File: config.mk
export PLATFORM = ihp-sg13g2
export DESIGN_NAME = alu_issue_ctrl
export DESIGN_NICKNAME = d
export VERILOG_FILES = /design/src/rtl/alu_issue_pkg.sv /design/src/rtl/alu_opcode_decode.sv /design/src/rtl/alu_issue_ctrl.sv
export SDC_FILE = /design/constraint.sdc
export NUM_CORES = 1
export LEC_CHECK = 0
export ABC_AREA = 0
export BUFFER_PORTS_ARGS = -buffer_cell sg13g2_buf_2
export CAP_MARGIN = 15
export CELL_PAD_IN_SITES_DETAIL_PLACEMENT = 1
export CELL_PAD_IN_SITES_GLOBAL_PLACEMENT = 2
export CORE_ASPECT_RATIO = 0.75
export CORE_MARGIN = 20
export CORE_UTILIZATION = 31
export CTS_BUF_LIST = sg13g2_buf_16
export CTS_CLUSTER_SIZE = 7
export DETAILED_ROUTE_END_ITERATION = 10
export PLACE_DENSITY_LB_ADDON = 0.2
export SYNTH_ARGS = -nofsm -noshare
export SYNTH_HDL_FRONTEND = slang
export SYNTH_SLANG_ARGS = --single-unit
File: constraint.sdc
create_clock -name clk -period 1.1 [get_ports clk]
set_input_delay 0.055 -clock clk [delete_from_list [all_inputs] [get_ports clk]]
set_output_delay 0.055 -clock clk [all_outputs]
set_load 0.05 [all_outputs]
File: src/rtl/alu_issue_pkg.sv
// Shared constants and types for the ALU issue controller: control codes,
// opcode match patterns and the decoded-instruction record.
package alu_issue_pkg;

  localparam int unsigned OPC_BITS = 11;
  localparam int unsigned CTRL_W   = 4;

  localparam logic [CTRL_W-1:0] ALU_ADD  = 4'b0010;
  localparam logic [CTRL_W-1:0] ALU_SUB  = 4'b1010;
  localparam logic [CTRL_W-1:0] ALU_AND  = 4'b0110;
  localparam logic [CTRL_W-1:0] ALU_ORR  = 4'b0100;
  localparam logic [CTRL_W-1:0] ALU_EOR  = 4'b1001;
  localparam logic [CTRL_W-1:0] ALU_CBZ  = 4'b0111;
  localparam logic [CTRL_W-1:0] ALU_CBNZ = 4'b1111;
  localparam logic [CTRL_W-1:0] ALU_MOV  = 4'b1101;
  localparam logic [CTRL_W-1:0] ALU_NOP  = 4'b0000;

  // Patterns carry zeros in every don't-care bit of their mask.
  localparam logic [OPC_BITS-1:0] OPC_ADD  = 11'b10001011000;
  localparam logic [OPC_BITS-1:0] OPC_SUB  = 11'b11001011000;
  localparam logic [OPC_BITS-1:0] OPC_AND  = 11'b10001010000;
  localparam logic [OPC_BITS-1:0] OPC_ORR  = 11'b10101010000;
  localparam logic [OPC_BITS-1:0] OPC_EOR  = 11'b11001010000;
  localparam logic [OPC_BITS-1:0] OPC_ADDI = 11'b10010001000;
  localparam logic [OPC_BITS-1:0] OPC_SUBI = 11'b11010001000;
  localparam logic [OPC_BITS-1:0] OPC_LDUR = 11'b11111000010;
  localparam logic [OPC_BITS-1:0] OPC_STUR = 11'b11111000000;
  localparam logic [OPC_BITS-1:0] OPC_CBZ  = 11'b10110100000;
  localparam logic [OPC_BITS-1:0] OPC_CBNZ = 11'b10110101000;
  localparam logic [OPC_BITS-1:0] OPC_MOVZ = 11'b11010010100;

  localparam logic [OPC_BITS-1:0] MSK_ALL  = 11'b11111111111;
  localparam logic [OPC_BITS-1:0] MSK_IMM  = 11'b11111111110;
  localparam logic [OPC_BITS-1:0] MSK_CB   = 11'b11111111000;
  localparam logic [OPC_BITS-1:0] MSK_MOVZ = 11'b11111111100;

  typedef enum logic [1:0] {
    SRC_RM   = 2'd0,
    SRC_IMM  = 2'd1,
    SRC_ZERO = 2'd2
  } src2_e;

  typedef struct packed {
    logic [CTRL_W-1:0] ctrl;
    src2_e             src2;
    logic              is_add_sub;
    logic              is_branch;
    logic              illegal;
  } dec_t;

  function automatic logic opc_match(input logic [OPC_BITS-1:0] opc,
                                     input logic [OPC_BITS-1:0] pat,
                                     input logic [OPC_BITS-1:0] msk);
    return (opc & msk) == pat;
  endfunction

endpackage

File: src/rtl/alu_opcode_decode.sv
// Combinational LEGv8 opcode decoder: control code, operand-2 source and
// class flags for the issue stage.
module alu_opcode_decode
  import alu_issue_pkg::*;
(
  input  logic [OPC_BITS-1:0] i_opcode,
  output dec_t                o_dec_c
);

  // Unmatched opcodes fall through to the illegal default.
  always_comb begin
    o_dec_c = '{ctrl: ALU_NOP, src2: SRC_ZERO, is_add_sub: 1'b0,
                is_branch: 1'b0, illegal: 1'b1};
    if (opc_match(i_opcode, OPC_ADD, MSK_ALL))
      o_dec_c = '{ALU_ADD, SRC_RM, 1'b1, 1'b0, 1'b0};
    else if (opc_match(i_opcode, OPC_SUB, MSK_ALL))
      o_dec_c = '{ALU_SUB, SRC_RM, 1'b1, 1'b0, 1'b0};
    else if (opc_match(i_opcode, OPC_AND, MSK_ALL))
      o_dec_c = '{ALU_AND, SRC_RM, 1'b0, 1'b0, 1'b0};
    else if (opc_match(i_opcode, OPC_ORR, MSK_ALL))
      o_dec_c = '{ALU_ORR, SRC_RM, 1'b0, 1'b0, 1'b0};
    else if (opc_match(i_opcode, OPC_EOR, MSK_ALL))
      o_dec_c = '{ALU_EOR, SRC_RM, 1'b0, 1'b0, 1'b0};
    else if (opc_match(i_opcode, OPC_ADDI, MSK_IMM))
      o_dec_c = '{ALU_ADD, SRC_IMM, 1'b1, 1'b0, 1'b0};
    else if (opc_match(i_opcode, OPC_SUBI, MSK_IMM))
      o_dec_c = '{ALU_SUB, SRC_IMM, 1'b1, 1'b0, 1'b0};
    else if (opc_match(i_opcode, OPC_LDUR, MSK_ALL) ||
             opc_match(i_opcode, OPC_STUR, MSK_ALL))
      o_dec_c = '{ALU_ADD, SRC_IMM, 1'b0, 1'b0, 1'b0};
    else if (opc_match(i_opcode, OPC_CBZ, MSK_CB))
      o_dec_c = '{ALU_CBZ, SRC_RM, 1'b0, 1'b1, 1'b0};
    else if (opc_match(i_opcode, OPC_CBNZ, MSK_CB))
      o_dec_c = '{ALU_CBNZ, SRC_RM, 1'b0, 1'b1, 1'b0};
    else if (opc_match(i_opcode, OPC_MOVZ, MSK_MOVZ))
      o_dec_c = '{ALU_MOV, SRC_IMM, 1'b0, 1'b0, 1'b0};
  end

endmodule

File: src/rtl/alu_issue_ctrl.sv
// Two-stage ALU issue controller: S1 registers decoded operands that drive
// the ALU, S2 captures the ALU result and flags behind a valid/ready port.
module alu_issue_ctrl
  import alu_issue_pkg::*;
#(
  parameter int unsigned DATA_W = 32,
  parameter int unsigned OPC_W  = 11
)(
  input  logic              clk,
  input  logic              reset_n,
  input  logic              inValid,
  output logic              inReady,
  input  logic [OPC_W-1:0]  opcode,
  input  logic [DATA_W-1:0] rnData,
  input  logic [DATA_W-1:0] rmData,
  input  logic [DATA_W-1:0] immExt,
  output logic [3:0]        aluControl,
  output logic [DATA_W-1:0] aluData1,
  output logic [DATA_W-1:0] aluData2,
  input  logic [DATA_W-1:0] aluResult,
  input  logic              aluOverflow,
  input  logic              aluZero,
  output logic              wbValid,
  input  logic              wbReady,
  output logic [DATA_W-1:0] wbResult,
  output logic              wbOverflow,
  output logic              wbBranch,
  output logic              wbTaken,
  output logic              wbIllegal
);

  dec_t              w_dec;
  logic [DATA_W-1:0] w_op1;
  logic [DATA_W-1:0] w_op2;
  logic              w_s2Adv;
  logic              w_accept;

  logic              r_s1Valid;
  logic [3:0]        r_aluControl;
  logic [DATA_W-1:0] r_aluData1;
  logic [DATA_W-1:0] r_aluData2;
  logic              r_s1AddSub;
  logic              r_s1Branch;
  logic              r_s1Illegal;

  logic              r_wbValid;
  logic [DATA_W-1:0] r_wbResult;
  logic              r_wbOverflow;
  logic              r_wbBranch;
  logic              r_wbTaken;
  logic              r_wbIllegal;

  alu_opcode_decode u_decode (
    .i_opcode (opcode),
    .o_dec_c  (w_dec)
  );

  assign w_s2Adv  = r_s1Valid && (!r_wbValid || wbReady);
  assign inReady  = !r_s1Valid || w_s2Adv;
  assign w_accept = inValid && inReady;

  // Illegal opcodes present all-zero operands to the ALU.
  always_comb begin
    w_op1 = w_dec.illegal ? '0 : rnData;
    case (w_dec.src2)
      SRC_RM:  w_op2 = rmData;
      SRC_IMM: w_op2 = immExt;
      default: w_op2 = '0;
    endcase
  end

  // S1: operands change only on accept so the ALU output is stable while stalled.
  always_ff @(posedge clk or negedge reset_n) begin
    if (!reset_n) begin
      r_s1Valid    <= 1'b0;
      r_aluControl <= ALU_NOP;
      r_aluData1   <= '0;
      r_aluData2   <= '0;
      r_s1AddSub   <= 1'b0;
      r_s1Branch   <= 1'b0;
      r_s1Illegal  <= 1'b0;
    end else if (w_accept) begin
      r_s1Valid    <= 1'b1;
      r_aluControl <= w_dec.ctrl;
      r_aluData1   <= w_op1;
      r_aluData2   <= w_op2;
      r_s1AddSub   <= w_dec.is_add_sub;
      r_s1Branch   <= w_dec.is_branch;
      r_s1Illegal  <= w_dec.illegal;
    end else if (w_s2Adv) begin
      r_s1Valid    <= 1'b0;
    end
  end

  // S2: capture with class-dependent masking of result and flags.
  always_ff @(posedge clk or negedge reset_n) begin
    if (!reset_n) begin
      r_wbValid    <= 1'b0;
      r_wbResult   <= '0;
      r_wbOverflow <= 1'b0;
      r_wbBranch   <= 1'b0;
      r_wbTaken    <= 1'b0;
      r_wbIllegal  <= 1'b0;
    end else if (w_s2Adv) begin
      r_wbValid    <= 1'b1;
      r_wbResult   <= (r_s1Branch || r_s1Illegal) ? '0 : aluResult;
      r_wbOverflow <= r_s1AddSub && aluOverflow;
      r_wbBranch   <= r_s1Branch;
      r_wbTaken    <= r_s1Branch && aluZero;
      r_wbIllegal  <= r_s1Illegal;
    end else if (wbReady) begin
      r_wbValid    <= 1'b0;
    end
  end

  assign aluControl = r_aluControl;
  assign aluData1   = r_aluData1;
  assign aluData2   = r_aluData2;
  assign wbValid    = r_wbValid;
  assign wbResult   = r_wbResult;
  assign wbOverflow = r_wbOverflow;
  assign wbBranch   = r_wbBranch;
  assign wbTaken    = r_wbTaken;
  assign wbIllegal  = r_wbIllegal;

endmodule

Word-level counts from Yosys, hierarchy flattened
Index checks and enable logic that the tools add are counted.
- flip-flop bits (word level): 109
- input bits: 145
- output and inout bits: 106
- word-level logic and storage cells: 57
- equality and inequality tests: 13
- multiplexer cells: 18
- reduce and logical (&&, ||, !) cells: 13
- operators with widths (operator ; number):
    2-to-1 mux 9 bit ; 11
    == test 11 bit (second input constant) ; 7
    2-to-1 mux 32 bit ; 2
    one-hot mux 32 bit (2 select lines) ; 1
    == test 10 bit (second input constant) ; 2
    == test 8 bit (second input constant) ; 2
    == test 9 bit (second input constant) ; 1
    logical AND 1 bit ; 4
    logical OR 1 bit ; 4
    2-to-1 mux 1 bit ; 4
    nonzero test 2 bit ; 2
    == test 2 x 1 -> 1 bit (second input constant) ; 1
    logical NOT 1 bit ; 2
    logical NOT 2 bit ; 1

Longest topological paths before layout
Gate-level depths: netlist (run 1).
- depth in word-level cells: 14
- depth in mapped cells: 7
- mapped depth without buffers: 5

Cells and area by module
Synthesis (run 1) repeated with hierarchy kept, for this count alone.
- cell total of the unflattened synthesis: 499
- area total of the unflattened synthesis: 9766.9 um^2
- modules (own cells, without submodules) (module ; instances ; cells each ; area an instance (um^2) ; seq. area each (um^2)):
    alu_issue_ctrl ; 1 ; 455 ; 9324.2 ; 5339.8
    alu_opcode_decode ; 1 ; 44 ; 442.7 ; 0.0

Worst setup path before layout (run 1)
Ideal clock, no wire load.
- path type: reg2reg
- from: reg r_wbValid (netlist: wbValid)
- to: reg r_aluData2[10] (netlist: aluData2[10])
- setup time: 0.119 ns
- arrival time: 1.432 ns
- data required time: 0.981 ns
- path slack: -0.451 ns
- cell stages (with the launch flop): 8
- path buffers: 3
- period minus slack after synthesis: 1.551 ns
- path through: dfrbpq_1 -> nand3b_1 -> and2_1 -> buf_2 -> buf_4 -> buf_4 -> and3_1 -> a21o_1
- cells in the longest elaborated chain, start to end: 5
- RTL lines (item ; line ; text):
    start, declared ; alu_issue_ctrl.sv:46 ; logic r_wbValid;
    start signal, assigned ; alu_issue_ctrl.sv:98 ; r_wbValid <= 1'b0;
    start signal, assigned ; alu_issue_ctrl.sv:105 ; r_wbValid <= 1'b1;
    start signal, assigned ; alu_issue_ctrl.sv:112 ; r_wbValid <= 1'b0;
    logical NOT 1 bit ; alu_issue_ctrl.sv:58 ; assign w_s2Adv = r_s1Valid && (!r_wbValid || wbReady);
    logical OR 1 bit ; alu_issue_ctrl.sv:58 ;
    logical AND 1 bit ; alu_issue_ctrl.sv:58 ;
    logical OR 1 bit ; alu_issue_ctrl.sv:59 ; assign inReady = !r_s1Valid || w_s2Adv;
    net inReady ; alu_issue_ctrl.sv:12 ; output logic inReady,
    logical AND 1 bit ; alu_issue_ctrl.sv:60 ; assign w_accept = inValid && inReady;
    end signal, assigned ; alu_issue_ctrl.sv:86 ; r_aluData2 <= w_op2;
    end, declared ; alu_issue_ctrl.sv:41 ; logic [DATA_W-1:0] r_aluData2;
The timed path passes the listed nets, and every way through them passes these cells.
A chain may end at the register's enable or synchronous reset.

Worst setup path in the final report (run 1)
- from: reg r_s1Valid
- to: reg r_aluData2[20] (netlist: aluData2[20])
- cells in the longest elaborated chain, start to end: 3
- elaborated cells between the ends (all ways): 4
- those cells by class: reduce/logical (4)
- RTL lines (item ; line ; text):
    start, declared ; alu_issue_ctrl.sv:38 ; logic r_s1Valid;
    start signal, assigned ; alu_issue_ctrl.sv:75 ; r_s1Valid <= 1'b0;
    start signal, assigned ; alu_issue_ctrl.sv:83 ; r_s1Valid <= 1'b1;
    start signal, assigned ; alu_issue_ctrl.sv:91 ; r_s1Valid <= 1'b0;
    logical NOT 1 bit / logical AND 1 bit (equally long branches) ; alu_issue_ctrl.sv:59, alu_issue_ctrl.sv:58 ;
    logical OR 1 bit * ; alu_issue_ctrl.sv:59 ;
    logical AND 1 bit * ; alu_issue_ctrl.sv:60 ;
Mark *: on every way between the ends. The rest lies on a longest branch, timed or not.

==> results.toml, run 1 <==
[die]
pin_count = 251
coreArea_sq_um = 31400
die_area_sq_um = 48500
die_width_um = 248
num_rows = 40
die_h_um = 196
initial_core_util_pct = 32.0
taps = 0

[worst_setup_path]
required_ns = 1.20
r2r_cells = 8
reg2reg_to = "aluData2[20]"
cp.arrival_ns = 1.18
worst-setup-path-type = "flop to flop"
path_delay_family = "buffers and inverters"
cp_cell_sequence = "nand3b_1 > buf_1 > nand2_2 > buf_4 > buf_4 > nand2_1 > o21ai_1 > a21o_1"
cp_slowest_cell = "dfrbpq_1"
cpPeakStageDelay_ns = 0.19
cp-start-kind = "flop"
end_kind = "flop"
rrSetupSlack_ns = 0.03
cp_max_fo = 8
path_buf_inv = 3
timing.rr.start = "r_s1Valid"
crit_path_frequent_cell = "buf_4"

[finish]
nNetsFinal = 1138
stdcell_count = 1006
area_growth_pct = 44.7
mostFrequentLayoutCells = "buf_2 (276), nand2_1 (131), dfrbpq_1 (108)"
antenna_cells = 0
drive_gt1_share_pct = 33.8
final_common_cell = "buf_2"

[sta]
period_share_pct = 97.5
maxSlewViolCount = 0
worst_pin_slew_ns = 0.256
fmax_mhz = 933
setup_viol = 0
whs_ns = 0.0183
rsz0062_at_grt = "yes"
fin_crit_ns = 1.07
fanout_violations = 1
finClkSkew_ns = 0.00635
slew_headroom_pct = 89.8
finalHoldViolCount = 0

[power]
p_int_mw = 8.51
power_density_nw_per_um2 = 734
seqPwrFrac_pct = 53.6
pwr-share-clk_pct = 32.5
switchingPower_mw = 2.14
swShare_pct = 20.1
vdd_ir_drop_max_mv = 16.6
p_leak_nw = 1070
p_comb_share_pct = 13.9

[routing]
drt_wl_total_um = 30300
drt-initial-drc-count = 155
drc = 0
vias = 5382
ant_nets = 0
avgRoutedWirePerCell_um = 30.1
drtPass1Iterations = 4
via_per_inst = 5.35

[yosys]
ys_seq_elements = 109
synth_top_cell_by_area = "dfrbpq_1"
yosys.area.top_type_share_pct = 53.3
synth_flop_cell = "dfrbpq_1"
synth-warning-count = 1
syn_area_sq_um = 10000
synth_cell_types = 29
syn_nets = 726
syn_inst = 581
synth.yosys.seq_area_share_pct = 53.3
synth.area.top_cells = "dfrbpq_1 (53%), nand2_1 (10%), o21ai_1 (9.4%), a21o_1 (4.4%), and3_1 (4.2%)"
avgSynthCellArea_sq_um = 17.3

[global_routing]
overflow = 0
grt_use_metal2_pct = 20.4
grt_util_metal4_pct = 0
antenna_found_initial = 0
grt_pass1_wl_um = 44800
grt.busiest_layer = "Metal2"
track_usage_pct = 8.09
grt_use_metal3_pct = 12.7
first_global_vias = 6029
grt_max_degree = 17

[status]
status = "complete, but fails checks"
violations = "max-fanout violations"

[clocking]
cts_tree = "done"
htree_levels = 4
clk_pin_slew_worst_paths_ns = 0.03
numCtsBuffers = 17
cts.path.max_buffers = 2
cts.sinks = 109
clock_latency_ns = 0.22
root_buffer = "buf_16"

[placed_design]
gp_congestion = 0.599
dp_hpwl_um = 24900
io_buffers = 250
dp.cells = 931

[worst_hold_path]
hold_end = "aluData1[16]"
min_path_cells = 3
hp-start = "rnData[16]"
hp-class = "input pin to flop"

[run]
cap_viol_max_count = 0
==> power groups by stage <==
stage | clock, mW | sequential, mW | combinational (mW)
after floorplan | 0 | 6.08 | 0.451
after global placement | 0 | 5.75 | 1.36
after detailed placement | 0 | 5.76 | 1.38
after CTS | 3.54 | 5.71 | 1.48
after global routing | 3.68 | 5.73 | 1.59
final | 3.46 | 5.71 | 1.48
==> how the worst max path moves through the flow <==
stage	slack [ns]	from	to	depth (start not counted)
5_1_grt	-0.05	wbValid	aluData2[6]	8
3_3_place_gp	-0.14	opcode[5]	aluData2[11]	9
3_5_place_dp	-0.16	opcode[5]	aluData2[29]	9
4_1_cts	0.04	wbValid	aluData2[20]	7
2_1_floorplan	-0.28	wbValid	aluData2[10]	7
6_report	0.03	r_s1Valid	aluData2[20]	8
==> metal layers <==
metal   routed length, um  part of all wire [%]  vias to the layer above
Metal1                  -                     -                     2872
Metal2              17100                    57                     2474
Metal3              12900                    43                       36
Metal4                216                  0.71                        0
Metal5                  0                     0                        -
==> registers in the layout, summed over array words and instances (netlist names) <==
name and count:
wbOverflow 1, aluControl 4, r_s1Illegal 1, wbResult 32, wbBranch 1, aluData2 32, aluData1 32, wbTaken 1
r_s1AddSub 1, r_s1Branch 1, wbValid 1, r_s1Valid 1, wbIllegal 1
==> final cells by class <==
type	instances	area, sq um
Fill cell	2190	16900
Clock inverter	15	81.6
Timing Repair Buffer	439	4410
Sequential cell	109	5340
Inverter	37	201
Clock buffer	17	771
Multi-Input combinational cell	389	3700
==> tightest hold or removal path, delay by kind of cell <==
family	cells	cell delay, ns
AND/OR/NAND/NOR	1	0.03
buffers and inverters	1	0.06
AO/OA/AOI/OAI	1	0.05
==> per-stage QoR <==
stage	area [sq um]	setup TNS (ns)	setup slack (ns)	power, mW	utilization [%]
floorplan	10300	-18.41	-0.285	6.53	-
global placement	12900	-6.08	-0.136	7.11	41.3
detailed placement	12900	-7.32	-0.163	7.14	41.3
CTS	14400	0	0.0367	10.7	46.0
global route	14500	-0.395	-0.0455	11.0	46.3
finish	14500	0	0.0278	10.6	46.3
==> repair_timing <==
item | 4_1_cts | 5_1_grt
setup buffers | 2 | 2
pin swaps | 1 | 1
hold buffers | 38 | 1
resized for setup | 1 | 9
setup endpoints to repair | 9 | 31
endpoints found under the hold margin | 38 | 1
==> Yosys cell counts (3+ instances only) <==
library cell and number:
nand2b_1 8, nor4_2 4, nand3b_1 3, and3_1 33, inv_1 37, dfrbpq_1 109
buf_2 5, nor2b_1 6, buf_4 5, buf_1 21, nor2_1 4, a21o_1 35
nand2_1 138, a221oi_1 3, buf_16 9, o21ai_1 104, nand3_1 34, buf_8 6
==> cell families after synthesis <==
group	Yosys count	share of synthesized area (%)
multiplexers	2	0.362
buffers and inverters	83	10.2
AO/OA/AOI/OAI	145	14.6
flip-flops	109	53.3
AND/OR/NAND/NOR	242	21.6
Note: power is estimated with default switching activity, not from simulation.
==> run 2: changes to the inputs <==
SETUP_SLACK_MARGIN = 0.15   (was default)
==> run 2 against run 1 <==
Effect of this change:
- the run still ends with max-fanout violations unresolved
- largest power group unchanged
- utilization up 3.6 points
- worst hold slack lost 0.0062 ns
- sequential share of layout area down 2.6 points
- highest routed layer unchanged
==> results.toml, run 2 (synthesis results as in run 1) <==
[finish]
antenna_cells = 0
drive_gt1_share_pct = 40.2
area_growth_pct = 55.9
mostFrequentLayoutCells = "buf_2 (280), nand2_1 (110), dfrbpq_1 (107)"
final_area_sq_um = 15600
utilization_pct = 49.8
nNetsFinal = 1146
stdcell_count = 1014
final_common_cell = "buf_2"

[worst_setup_path]
required_ns = 1.20
path_delay_family = "simple AND/OR/NAND/NOR gates"
cp_cell_sequence = "nand3b_1 > and2_2 > buf_8 > buf_8 > nand2_1 > o21ai_1 > a21o_1"
end_kind = "flop"
worst-setup-path-type = "flop to flop"
cp-start-kind = "flop"
cp.arrival_ns = 1.14
cp_max_fo = 7
path_buf_inv = 2
cpPeakStageDelay_ns = 0.19
crit_path_frequent_cell = "buf_8"
cp_slowest_cell = "dfrbpq_2"

[power]
p_leak_nw = 1030
power.total_mw = 11.0
power_density_nw_per_um2 = 705
vdd_ir_drop_max_mv = 31.7

[sta]
finalHoldViolCount = 0
fin_crit_ns = 1.04
whs_ns = 0.0121
maxSlewViolCount = 0
tns_ns = 0
rsz0062_at_grt = "yes"
worst_pin_slew_ns = 0.234
fin_ws_ns = 0.0649
fanout_violations = 1
setup_viol = 0
slew_headroom_pct = 90.7
finClkSkew_ns = 0.00440
fmax_mhz = 966
period_share_pct = 94.1

[clocking]
cts.path.max_buffers = 2
clk_pin_slew_worst_paths_ns = 0.03
cts.sinks = 109
numCtsBuffers = 17
root_buffer = "buf_16"
cts_tree = "done"
clock_latency_ns = 0.22
htree_levels = 4

[die]
num_rows = 40
die_h_um = 196
initial_core_util_pct = 32.0
coreArea_sq_um = 31400
die_width_um = 248
taps = 0
die_area_sq_um = 48500
pin_count = 251

[global_routing]
overflow = 0
track_usage_pct = 8.33
antenna_found_initial = 0
grt_pass1_wl_um = 46300
grt_max_degree = 17
first_global_vias = 6251

[routing]
avgRoutedWirePerCell_um = 31.3
vias = 5552
drt-initial-drc-count = 202
via_per_inst = 5.48
drt_wl_total_um = 31800
drtPass1Iterations = 4
ant_nets = 0
drc = 0

[placed_design]
dp_hpwl_um = 25400
gp_congestion = 0.603
dp.cells = 918
io_buffers = 250
placed_cell_area_sq_um = 13000
dp_slack_ns = -0.202

[status]
violations = "max-fanout violations"
status = "complete, but fails checks"

[run]
cap_viol_max_count = 0

[worst_hold_path]
hp-class = "input pin to flop"
==> run 2: power breakdown <==
| group | internal (mW) | total, mW | switching, mW |
|---|---|---|---|
| combinational | 0.846 | 1.79 | 0.942 |
| sequential | 5.64 | 5.72 | 0.0802 |
| clock | 2.27 | 3.50 | 1.23 |
==> run 2: area by class of cell <==
class / count / area (sq um)
sequential: 109 / 5340
timing repair buffer: 447 / 5440
fill: 2130 / 15700
inverter: 37 / 201
clock inverter: 15 / 81.6
clock buffer: 17 / 771
multi-input combinational: 389 / 3780
==> run 2: worst reg2reg max path, stage by stage, from the launching register on <==
cell and delay, ns:
dfrbpq_2 0.19, nand3b_1 0.15, and2_2 0.16, buf_8 0.11
buf_8 0.08, nand2_1 0.04, o21ai_1 0.07, a21o_1 0.12
==> run 2: layer usage <==
metal   vias to the layer above  wire (um)  share of wire, %  track usage (%)
Metal1                     2886          -                 -                -
Metal2                     2620      17600                55             20.7
Metal3                       46      13900                44             13.4
Metal4                        0        331               1.0                0
Metal5                        -          0                 0                0
==> run 2: final timing paths <==
kind / start / slack [ns] / depth (start not counted) / to
min in group asynchronous: reset_n / 0.13 / 1 / wbResult[31]
hold reg to reg: aluData1[4] / 0.28 / 2 / aluData1[4]
hold / removal: rnData[24] / 0.01 / 3 / aluData1[24]
setup reg to reg: wbValid / 0.06 / 7 / aluData2[27]
max in group asynchronous: reset_n / 0.60 / 3 / aluData1[26]
setup / recovery: wbValid / 0.06 / 7 / aluData2[27]
==> run 2: repair_timing <==
item                                   CTS  global route
hold buffers                            39             4
setup buffers                            6            15
setup endpoints to repair               93           102
pin swaps                               18            49
endpoints found under the hold margin   39             4
gates resized for setup                 57            64
==> run 3: changes to the inputs <==
ABC_AREA = 1   (was 0)
CORE_UTILIZATION = 29   (was 31)
==> run 3 against run 2 <==
Effect of this change:
- the flow still finishes with violations (max-fanout violations)
- fmax grew 4.5%
- via count shrank 1.0%
- die area shrank 2.4%
- final area rose by 4.3%
- clock-buffer cell count did not move
- clock power barely moved
- area after synthesis shrank 9.2%
- utilization increased by 4.3 points
- sequential power up 0.7%
- non-clock buffer count up 35
- worst hold slack gained 0.0066 ns
- sequential share of layout area decreased by 1.4 points
- critical path type is now input pin to flop
- critical endpoint is now aluControl[2]
- highest routed layer unchanged
==> results.toml, run 3 <==
[global_routing]
grt_pass1_wl_um = 44500
track_usage_pct = 8.34
grt_use_metal2_pct = 22.0
antenna_found_initial = 0
overflow = 0
grt_max_degree = 17
first_global_vias = 6041
grt.busiest_layer = "Metal2"
grt_util_metal4_pct = 0.0468
grt_use_metal3_pct = 12.4

[die]
initial_core_util_pct = 30.3
die_h_um = 193
taps = 0
coreArea_sq_um = 30100
num_rows = 39
die_width_um = 245
die_area_sq_um = 47300
pin_count = 251

[power]
p_leak_nw = 929
p_comb_share_pct = 17.8
swShare_pct = 21.0
switchingPower_mw = 2.36
vdd_ir_drop_max_mv = 16.8
p_int_mw = 8.88
power.total_mw = 11.2
power_density_nw_per_um2 = 690
seqPwrFrac_pct = 51.2
pwr-share-clk_pct = 30.9

[worst_setup_path]
cp_cell_sequence = "buf_8 > nand2_2 > nor2_2 > nand3_1 > nand2_2 > buf_1 > buf_1 > buf_1 > buf_1 > buf_1 > buf_2 > nor3_2 > a21oi_2"
rrSetupSlack_ns = 0.11
cpPeakStageDelay_ns = 0.18
cp_slowest_cell = "nand3_1"
cp-start-kind = "input pin"
cp.arrival_ns = 1.09
worst-setup-path-type = "input pin to flop"
required_ns = 1.20
crit_path_frequent_cell = "buf_1"
cp_max_fo = 4
end_kind = "flop"

[yosys]
yosys.area.top_type_share_pct = 58.7
synth.area.top_cells = "dfrbpq_1 (59%), nand3_1 (7.3%), a21oi_1 (6.9%), o21ai_1 (6.8%), inv_1 (4.6%)"
avgSynthCellArea_sq_um = 16.2
syn_area_sq_um = 9100
syn_inst = 561
synth_cell_types = 22
synth_flop_cell = "dfrbpq_1"
synth.most_common_cell = "dfrbpq_1"
netlist_top_cells_count = "dfrbpq_1 (109), inv_1 (77), nand3_1 (73)"
ys_seq_elements = 109
syn_nets = 706
synth.yosys.seq_area_share_pct = 58.7
synth_top_cell_by_area = "dfrbpq_1"
synth-warning-count = 1

[clocking]
cts_tree = "done"
cts.path.max_buffers = 2
clk_pin_slew_worst_paths_ns = 0.03
numCtsBuffers = 17
clock_latency_ns = 0.22
root_buffer = "buf_16"
cts.sinks = 109
htree_levels = 4

[finish]
antenna_cells = 0
nNetsFinal = 1171
final_common_cell = "buf_2"
mostFrequentLayoutCells = "buf_2 (262), dfrbpq_1 (108), inv_1 (89)"
stdcell_count = 1039
drive_gt1_share_pct = 47.0
area_growth_pct = 79.0

[routing]
drt_wl_total_um = 30800
avgRoutedWirePerCell_um = 29.7
ant_nets = 0
via_per_inst = 5.29
drtPass1Iterations = 4
drt-initial-drc-count = 250
drc = 0
vias = 5496

[sta]
slew_headroom_pct = 90.4
fin_ws_ns = 0.110
rsz0062_at_grt = "yes"
fin_crit_ns = 0.990
maxSlewViolCount = 0
tns_ns = 0
finClkSkew_ns = 0.00444
fanout_violations = 1
worst_pin_slew_ns = 0.241
period_share_pct = 90.0
finalHoldViolCount = 0
fmax_mhz = 1010
setup_viol = 0

[placed_design]
dp_slack_ns = -0.190
io_buffers = 250
gp_congestion = 0.581
dp_hpwl_um = 23400
dp.cells = 894

[status]
violations = "max-fanout violations"
status = "complete, but fails checks"

[worst_hold_path]
hp-class = "input pin to flop"

[run]
cap_viol_max_count = 0
run 3: changes by cell type after synthesis, moves of 7 or more:
cell | previous run | this run
a21o_1 | 35 | 0
a21oi_1 | 1 | 69
and3_1 | 33 | 0
buf_16 | 9 | 0
inv_1 | 37 | 77
inv_2 | 0 | 7
nand2_1 | 138 | 47
nand2_2 | 0 | 8
nand3_1 | 34 | 73
nor2_1 | 4 | 46
o21ai_1 | 104 | 68
run 3: final cells by class:
| class | count | area [sq um] |
|---|---|---|
| fill | 1951 | 13800 |
| multi-input combinational | 332 | 3420 |
| clock inverter | 15 | 81.6 |
| clock buffer | 17 | 771 |
| inverter | 84 | 501 |
| timing repair buffer | 482 | 6180 |
| sequential | 109 | 5340 |
run 3: timing repair:
action | in CTS | in global routing
hold buffers | 62 | 1
endpoints found under the setup margin | 82 | 93
gates resized for setup | 20 | 173
pin swaps | 7 | 60
setup buffers | 17 | 33
hold endpoints to repair | 63 | 1
run 3: layer usage:
metal | up-vias | wire length (um)
Metal5 | - | 0
Metal4 | 0 | 324
Metal3 | 48 | 12300
Metal2 | 2578 | 18200
Metal1 | 2870 | -
run 3: stage by stage:
step	hold slack, ns	utilization (%)	area (sq um)
2_1_floorplan	0.152	-	9300
3_3_place_gp	0.228	41.8	12600
3_5_place_dp	0.231	41.8	12600
4_1_cts	-0.00210	48.9	14700
5_1_grt	0.00615	54.2	16300
6_report	0.0187	54.2	16300
run 3: worst max-delay path: cells and delay by family:
| family | cells | cell delay, ns |
|---|---|---|
| and+or+nand+nor | 5 | 0.47 |
| AOI/OAI and AO/OA | 1 | 0.06 |
| buffers and inverters | 7 | 0.51 |
run 3: power by group through the flow:
stage | clock, mW | combinational [mW] | sequential (mW)
2_1_floorplan | 0 | 0.382 | 6.16
3_3_place_gp | 0 | 1.47 | 5.79
3_5_place_dp | 0 | 1.50 | 5.80
4_1_cts | 3.55 | 1.67 | 5.76
5_1_grt | 3.70 | 2.14 | 5.77
6_report | 3.48 | 2.00 | 5.76
run 3: kinds of logic (layout without fill, tap and decap cells):
logic type / after synthesis / in the layout / share of synthesized area, %
AOI/OAI and AO/OA: 139 / 139 / 13.9
muxes: 3 / 3 / 0.598
and+or+nand+nor: 190 / 190 / 17.5
buffers and inverters: 120 / 598 / 9.33
DFF: 109 / 109 / 58.7
run 3: worst paths after layout:
path / start / end / depth (start not counted)
max in group asynchronous: reset_n / aluData2[17] / 3
min in group asynchronous: reset_n / aluData1[7] / 1
max reg2reg: wbValid / aluData2[23] / 8
min reg2reg: aluData1[30] / aluData1[30] / 2
min: aluResult[24] / wbResult[24] / 3
max: opcode[10] / aluControl[2] / 13
